$ cat src/rtl/sequence_checker_sat_counter.sv
// Saturating up-counter with a synchronous clear that wins over increment.
module sat_counter #(
  parameter int WIDTH = 16
) (
  input  logic             clk,
  input  logic             rst_n,
  input  logic             inc,
  input  logic             clr,
  output logic [WIDTH-1:0] count
);

  localparam logic [WIDTH-1:0] ONE = {{(WIDTH-1){1'b0}}, 1'b1};

  // Count up on inc, stick at all-ones, clear takes priority
  always_ff @(posedge clk or negedge rst_n) begin
    if (!rst_n) begin
      count <= '0;
    end else if (clr) begin
      count <= '0;
    end else if (inc && (count != '1)) begin
      count <= count + ONE;
    end
  end

endmodule

$ cat config.mk
export PLATFORM = ihp-sg13g2
export DESIGN_NAME = sat_counter
export DESIGN_NICKNAME = d
export VERILOG_FILES = /design/src/rtl/sequence_checker_sat_counter.sv
export SDC_FILE = /design/constraint.sdc
export NUM_CORES = 1
export LEC_CHECK = 0
export BUFFER_PORTS_ARGS = -buffer_cell sg13g2_buf_2
export CORE_MARGIN = 20
export CORE_UTILIZATION = 30
export CTS_CLUSTER_DIAMETER = 150
export CTS_CLUSTER_SIZE = 8
export DETAILED_ROUTE_END_ITERATION = 7
export SETUP_SLACK_MARGIN = 0.5
export SYNTH_ARGS = -nofsm -noshare
export SYNTH_HDL_FRONTEND = slang
export SYNTH_SLANG_ARGS = --single-unit
$ cat constraint.sdc
create_clock -name clk -period 2 [get_ports clk]
set_input_delay 0.3 -clock clk [delete_from_list [all_inputs] [get_ports clk]]
set_output_delay 0.3 -clock clk [all_outputs]
set_load 0.01 [all_outputs]
==> metrics, run 1 <==
Metal4 WL=18 um; Max Fclk=about 0.76 GHz; worst endpoint data arrival time=approximately 1.4 ns; pin count of the biggest net entering global routing=9; Die W=between 100 and 150 um; CP Launch Type=flop; well tap count=0; worst skew pair latency=0.19 ns; gpl congestion=0.516; first-pass GRT wire length=4740 um; CTS Buf Count=5; Finished Layout Cells=116; H-tree lvl count=2; CTS max path bufs=2; Post-layout nets=122; Period minus WS final=1.32 ns; Remaining DRCs=0; vias=between 700 and 800; root buffer cell=buf_4; TNS Setup=0 ns; area grow syn2layout=18.2%; final hold vios=0; WP data required=2.07 ns; status=finished clean; Detailed Routing Iterations Pass 1=4; peak supply drop=1980 uV; Worst path top cell family by delay=simple AND/OR/NAND/NOR gates; synthesized area per cell=16.5 um2; initial antenna violation count=0; number of inserted diodes=0; Crit. End Element=flop; number of gates resized after CTS=0; total track usage=0.0367; final setup fails=0; Vert. Die Dim=110 um; Metal3 wire len=1260 um; commonest non-fill, non-tap cell in the layout=buf_2; P_leak=about 180 nW; Placement Setup Slack=approximately 0.62 ns; CTS tree=done; row cnt=17; Via-to-Cell Ratio=6.38; final period utilization=0.659; gr ovfl total=0; IO Pins=20; RSZ-0062 raised after global routing=false; die footprint=0.0121 mm2; wire per inst=24.3 um; synth unique cells=18; pwr dens=359 mW/mm2; highest-delay cell along the critical path=nor4_2; max reg flops=16; Routed WL=2820 um; Hold WC Path Type=primary input to flop; Mapped Cells=89; worst path bufs/invs=0; Worst-path clk slew=0.04 ns; Final Max Slew Viols=0; FF+latch count, synth=16; max-fanout violation count=0; max_slew headroom=0.867; post-CTS setup buffer count=0; flop-to-flop setup slack=0.68 ns; core area=0.00447 mm2; Tightest Pin Transition=0.333 ns; Initial Util=0.328; Initial DRC Count=18; crit path kind=flop to flop; mapped cell area=0.00147 mm2; Antenna Nets Post-Route=0; cells along the critical path=nand4_1 > nor4_2 > and3_1 > mux2_1; Post-DP HPWL=2160 um; Cells after DPL=111; Fin Hold WS=0.261 ns; CTS Sinks=16; number of global-route vias before repair=751; CTS Hold Bufs=0; leading cell types in the layout, fill and taps excluded=buf_2, dfrbpq_1, a21oi_1; largest registers=count: 16 flops; yosys synthesis warning count=1; max-cap viol count=0; Seq/Total Area, Yosys=0.535; final worst setup slack=0.682 ns; Metal2 WL=1540 um; share of layout cells above drive strength 1=0.216; CP max FO=6; Reg with most FFs=count; syn_nets=93; Worst Skew=0.00448 ns; PortBufs=19; crit-path max cell delay=approximately 0.33 ns
cell type report:
type                            instances  area [um2]
Fill cell                             300        2740
Sequential cell                        16         784
Multi-Input combinational cell         66         642
Timing Repair Buffer                   23         201
Clock buffer                            5        72.6
Inverter                                6        32.7
metrics by stage:
stage | util | cell area (um2) | total power, W
final | 0.387 | 1730 | 0.000621
after global routing | 0.387 | 1730 | 0.000642
after CTS | 0.387 | 1730 | 0.000627
after detailed placement | 0.371 | 1660 | 0.000461
after global placement | 0.371 | 1660 | 0.000461
after floorplan | - | 1470 | 0.000449
report_power, final:
| group | internal, W | total [W] | switching (W) |
|---|---|---|---|
| Combinational | 0.00000617 | 0.0000177 | 0.0000115 |
| Clock | 0.0000914 | 0.000165 | 0.0000734 |
| Sequential | 0.000436 | 0.000439 | 0.00000280 |
| Total | 0.000533 | 0.000621 | 0.0000877 |
kinds of logic (layout without fill, tap and decap cells):
group | after synthesis | after routing | share of synthesized area
flip-flops | 16 | 16 | 0.535
AND/OR/NAND/NOR | 45 | 45 | 0.298
buffers and inverters | 7 | 34 | 0.0272
multiplexers | 1 | 1 | 0.0124
AO/OA/AOI/OAI | 20 | 20 | 0.127
metal layers:
| layer | GRT usage | vias up | share of wire |
|---|---|---|---|
| Metal5 | 0 | - | 0 |
| Metal4 | 0 | 0 | 0.0064 |
| Metal3 | 0.0591 | 5 | 0.45 |
| Metal2 | 0.0920 | 345 | 0.55 |
| Metal1 | - | 390 | - |
path summary, 6_finish.rpt:
| kind | end | cells past startpoint | from |
|---|---|---|---|
| worst max register to register | count[13] | 4 | count[3] |
| worst min-delay path | count[15] | 2 | clr |
| min in group asynchronous | count[15] | 1 | rst_n |
| worst max-delay path | count[13] | 4 | count[3] |
| max in group asynchronous | count[14] | 3 | rst_n |
| worst min register to register | count[11] | 2 | count[11] |
Yosys cell counts (all sizes together):
library cell  number  share of area
and3               2          0.017
nor4               1          0.015
and4               4          0.040
or2                2          0.012
nand3              5          0.031
nand4              3          0.022
dfrbpq            16           0.53
buf                1         0.0050
nor2               6          0.030
nand2              4          0.020
and2               1         0.0062
mux2               1          0.012
inv                6          0.022
a21oi             15          0.093
o21ai              4          0.025
nor3              12          0.074
a221oi             1         0.0099
nor2b              5          0.031
No activity file was read; power rests on OpenSTA's default activity.
==> run 2, diff against run 1 <==
- clock period: 2 -> 1.17 ns (I/O delays scaled with it)
==> metrics, run 2 (synthesis results as in run 1) <==
status=finished clean (unchanged); well tap count=0 (unchanged); Antenna Nets Post-Route=0 (unchanged); gpl congestion=0.511 (was 0.516); worst reg2reg path startpoint=count[2] (was count[3]); PortBufs=19 (unchanged); initial antenna violation count=0 (unchanged); core area=0.00447 mm2 (unchanged); Worst-path clk slew=0.04 ns (about the same); root buffer cell=buf_4 (unchanged); share of layout cells above drive strength 1=0.482 (was 0.216); row cnt=17 (unchanged); CTS tree=done (unchanged); Tightest Pin Transition=0.190 ns (was 0.333 ns); Combinational Power Share=0.044 (was 0.028); Reg with most FFs=count (unchanged); vias=930 (was 740); Hold WC Path Type=primary input to flop (unchanged); worst endpoint data arrival time=1.08 ns (was 1.39 ns); pin count of the biggest net entering global routing=9 (unchanged); CTS Hold Bufs=0 (unchanged); Hold Crit Start=clr (unchanged); P_leak=142 nW (was 175 nW); DP Area=0.00173 mm2 (was 0.00166 mm2); H-tree lvl count=2 (unchanged); Clk pwr share=0.284 (was 0.266); cells along the critical path=buf_1 > buf_2 > buf_8 > and4_1 > nand3_1 > buf_1 > a21oi_2 > nor3_2 (was nand4_1 > nor4_2 > and3_1 > mux2_1); Crit. End Element=flop (unchanged); max reg flops=16 (unchanged); RSZ-0062 raised after global routing=true (was false); highest-delay cell along the critical path=dfrbpq_2 (was nor4_2); IO Pins=20 (unchanged); CP Launch Type=flop (unchanged); pwr dens=436 mW/mm2 (was 359 mW/mm2); max-fanout violation count=0 (unchanged); WP data required=1.23 ns (was 2.07 ns); Final Util=0.573 (was 0.387); leading cell types in the layout, fill and taps excluded=buf_1, buf_2, buf_8 (was buf_2, dfrbpq_1, a21oi_1); gr ovfl total=0 (unchanged); Period minus WS final=1.01 ns (was 1.32 ns); final setup fails=0 (unchanged); Detailed Routing Iterations Pass 1=4 (unchanged); final hold vios=0 (unchanged); most numerous cell on the critical path=buf_1; Sw Share=0.146 (was 0.141); peak supply drop=5170 uV (was 1980 uV); CTS Sinks=16 (unchanged); Die W=110 um (unchanged); worst skew pair latency=0.18 ns (was 0.19 ns); TNS Setup=0 ns (unchanged); internal cell power=0.000955 W (was 0.000533 W); Post-DP HPWL=2280 um (was 2160 um); number of global-route vias before repair=924 (was 751); Routed WL=3760 um (was 2820 um); final period utilization=0.866 (was 0.659); sequential share of power=0.672 (was 0.706); Final Power=0.00112 W (was 0.000621 W); Net Sw Power=0.000163 W (was 0.0000877 W); Post-layout nets=171 (was 122); Final Max Slew Viols=0 (unchanged); Remaining DRCs=0 (unchanged); CTS max path bufs=2 (unchanged); Initial DRC Count=28 (was 18); commonest non-fill, non-tap cell in the layout=buf_1 (was buf_2); first-pass GRT wire length=5660 um (was 4740 um); Worst Skew=0.00439 ns (was 0.00448 ns); Via-to-Cell Ratio=5.54 (was 6.38); total track usage=0.0439 (was 0.0367); Vert. Die Dim=110 um (unchanged); Worst Setup SP=count[2] (was count[3]); crit path kind=flop to flop (unchanged); max_slew headroom=0.924 (was 0.867); max-cap viol count=0 (unchanged); crit-path max cell delay=0.19 ns (was 0.33 ns); Max Fclk=0.987 GHz (was 0.759 GHz); die footprint=0.0121 mm2 (unchanged); Initial Util=0.328 (unchanged); CP max FO=3 (was 6); wire per inst=22.4 um (was 24.3 um); CTS Buf Count=5 (unchanged); final instance area=0.00256 mm2 (was 0.00173 mm2); largest registers=count: 16 flops (unchanged); number of inserted diodes=0 (unchanged); area grow syn2layout=74.9% (was 18.2%)
## run 2: cell types whose count changed in the layout (fill, tap and decap cells not counted), sizes merged
cell,previous run,this run
buf,28,80
## run 2: cell type report
cell class              instances  area (um2)
clock buffers                   8        94.3
fillers                       248        1910
inverters                       6        32.7
multi-input cells              66         731
flip-flops and latches         16         813
repair buffers                 72         893
## run 2: what timing repair did
item | CTS | global route
pin swaps | 19 | 7
setup buffers | 28 | 12
setup endpoints to repair | 28 | 32
gates resized for setup | 51 | 18
## run 2: per-layer routing
metal / wire (um) / GRT usage / vias up
Metal1: - / - / 493
Metal2: 2080 / 0.109 / 423
Metal3: 1620 / 0.0712 / 14
Metal4: 62 / 0 / 0
Metal5: 0 / 0 / -
## run 2: worst paths after layout
path | to | slack [ns] | cells after the start
min in group asynchronous | count[10] | 0.19 | 1
setup / recovery | count[4] | 0.16 | 8
max in group asynchronous | count[2] | 0.72 | 2
setup reg to reg | count[4] | 0.16 | 8
hold reg to reg | count[11] | 0.30 | 2
hold / removal | count[15] | 0.18 | 2
## run 2: stage by stage
step	hold WS (ns)	setup WS, ns	instances
2_1_floorplan	0.273	0.0596	89
3_3_place_gp	0.285	0.0671	120
3_5_place_dp	0.296	0.0761	120
4_1_cts	0.179	0.164	156
5_1_grt	0.184	0.0598	168
6_report	0.177	0.156	168
## run 2: power by group through the flow
stage | Clock [W] | Sequential, W | Combinational (W)
final | 0.000317 | 0.000751 | 0.0000494
after global routing | 0.000357 | 0.000750 | 0.0000546
after CTS | 0.000331 | 0.000750 | 0.0000468
after detailed placement | 0 | 0.000760 | 0.0000315
after global placement | 0 | 0.000759 | 0.0000312
after floorplan | 0 | 0.000760 | 0.00000900
## run 2: worst max-delay path, delay by kind of cell, from the launching register on
kind	cells	cell delay [ns]
buffers and inverters	4	0.32
and+or+nand+nor	3	0.32
DFF	1	0.19
AOI/OAI and AO/OA	1	0.06
==> run 3, diff against run 2 <==
- MAX_ROUTING_LAYER: unset -> Metal4
- SETUP_SLACK_MARGIN: 0.5 -> unset
==> metrics, run 3 (synthesis results as in run 1) <==
cells along the critical path=nand4_1 > nor4_2 > buf_2 > nand3_1 > a221oi_1 (was buf_1 > buf_2 > buf_8 > and4_1 > nand3_1 > buf_1 > a21oi_2 > nor3_2); Initial Util=0.328 (unchanged); Initial DRC Count=42 (was 28); final setup fails=0 (unchanged); final hold vios=0 (unchanged); Antenna Nets Post-Route=0 (unchanged); gr ovfl total=0 (unchanged); total track usage=0.0549 (was 0.0439); IO Pins=20 (unchanged); worst path bufs/invs=1 (was 4); H-tree lvl count=2 (unchanged); Worst path top cell family by delay=simple AND/OR/NAND/NOR gates (was buffers and inverters); worst endpoint data arrival time=1.13 ns (was 1.08 ns); worst skew pair latency=0.18 ns (about the same); crit path kind=flop to flop (unchanged); well tap count=0 (unchanged); Final Util=0.422 (was 0.573); Post-layout nets=140 (was 171); Worst Skew=0.00185 ns (was 0.00439 ns); Tightest Pin Transition=0.229 ns (was 0.190 ns); highest-delay cell along the critical path=dfrbpq_1 (was dfrbpq_2); leading cell types in the layout, fill and taps excluded=buf_2, buf_1, dfrbpq_1 (was buf_1, buf_2, buf_8); Fin Hold WS=0.182 ns (was 0.177 ns); Fill cells=298 (was 248); Post-DP HPWL=2470 um (was 2280 um); GR Layer Usage Metal3=0.0612 (was 0.0712); Metal4 GRT Util=0 (unchanged); Period minus WS final=1.08 ns (was 1.01 ns); Crit. End Element=flop (unchanged); Die W=110 um (unchanged); initial antenna violation count=0 (unchanged); Worst-path clk slew=0.04 ns (about the same); Final Max Slew Viols=0 (unchanged); CTS tree=done (unchanged); row cnt=17 (unchanged); CP max FO=5 (was 3); CTS Sinks=16 (unchanged); status=finished clean (unchanged); Routed WL=3180 um (was 3760 um); CP Launch Type=flop (unchanged); root buffer cell=buf_4 (unchanged); final period utilization=0.927 (was 0.866); core area=0.00447 mm2 (unchanged); area grow syn2layout=28.6% (was 74.9%); Reg with most FFs=count (unchanged); Detailed Routing Iterations Pass 1=4 (unchanged); RSZ-0062 raised after global routing=false (was true); peak supply drop=3030 uV (was 5170 uV); pin count of the biggest net entering global routing=9 (unchanged); vias=815 (was 930); max-cap viol count=0 (unchanged); pwr dens=565 mW/mm2 (was 436 mW/mm2); Hold WC Path Type=primary input to flop (unchanged); Max Fclk=0.922 GHz (was 0.987 GHz); TNS Setup=0 ns (unchanged); number of global-route vias before repair=838 (was 924); max reg flops=16 (unchanged); first-pass GRT wire length=5230 um (was 5660 um); Remaining DRCs=0 (unchanged); GRT busiest layer=Metal2 (unchanged); Final Power=0.00106 W (was 0.00112 W); largest registers=count: 16 flops (unchanged); number of inserted diodes=0 (unchanged); crit-path max cell delay=0.21 ns (was 0.19 ns); Metal2 Usage GRT=0.102 (was 0.109); CTS max path bufs=2 (unchanged); wire per inst=23.7 um (was 22.4 um); die footprint=0.0121 mm2 (unchanged); CTS Buf Count=5 (unchanged); commonest non-fill, non-tap cell in the layout=buf_2 (was buf_1); Via-to-Cell Ratio=6.08 (was 5.54); Vert. Die Dim=110 um (unchanged); share of layout cells above drive strength 1=0.231 (was 0.482); WP data required=1.22 ns (was 1.23 ns); max-fanout violation count=0 (unchanged); gpl congestion=0.623 (was 0.511); PortBufs=19 (unchanged); P_leak=167 nW (was 142 nW); max_slew headroom=0.909 (was 0.924)
-- run 3: worst register-to-register path: cells and delay by family (launching register included) --
family | cells | stage delay [ns]
AOI/OAI and AO/OA | 1 | 0.15
and+or+nand+nor | 3 | 0.45
buffers and inverters | 1 | 0.14
DFF | 1 | 0.21
-- run 3: area by class of cell --
| cell class | count | area (um2) | share of cell area |
|---|---|---|---|
| clock buffer | 5 | 72.6 | 0.0385 |
| timing repair buffer | 41 | 347 | 0.184 |
| multi-input combinational | 66 | 650 | 0.345 |
| sequential | 16 | 784 | 0.416 |
| inverter | 6 | 32.7 | 0.0173 |
-- run 3: layer usage --
layer   vias up  routed length [um]
Metal5        -                   0
Metal4        0                  33
Metal3       10                1470
Metal2      377                1680
Metal1      428                   -
-- run 3: final timing paths --
check,from,to,slack [ns],cells past startpoint
min in group asynchronous,rst_n,count[3],0.42,2
max reg2reg,count[4],count[14],0.09,5
max,count[4],count[14],0.09,5
max in group asynchronous,rst_n,count[8],0.73,2
min reg2reg,count[11],count[11],0.30,2
min,clr,count[1],0.18,2
-- run 3: through the flow --
stage	setup WS (ns)	area (um2)	instances
finish	0.0859	1890	134
detailed placement	-0.00346	1780	127
global placement	0.0642	1780	127
global route	0.0106	1890	134
CTS	0.00568	1850	132
floorplan	0.000134	1470	89
-- run 3: where the power goes --
| group | switching [W] | internal, W |
|---|---|---|
| Clock | 0.000126 | 0.000156 |
| Sequential | 0.00000149 | 0.000745 |
| Combinational | 0.0000247 | 0.0000118 |
| Total | 0.000152 | 0.000913 |
-- run 3: repair_timing --
item / 4_1_cts / 5_1_grt
gates resized for setup: 0 / 5
hold buffers: 0 / 0
setup endpoints to repair: 0 / 8
setup buffers: 0 / 2
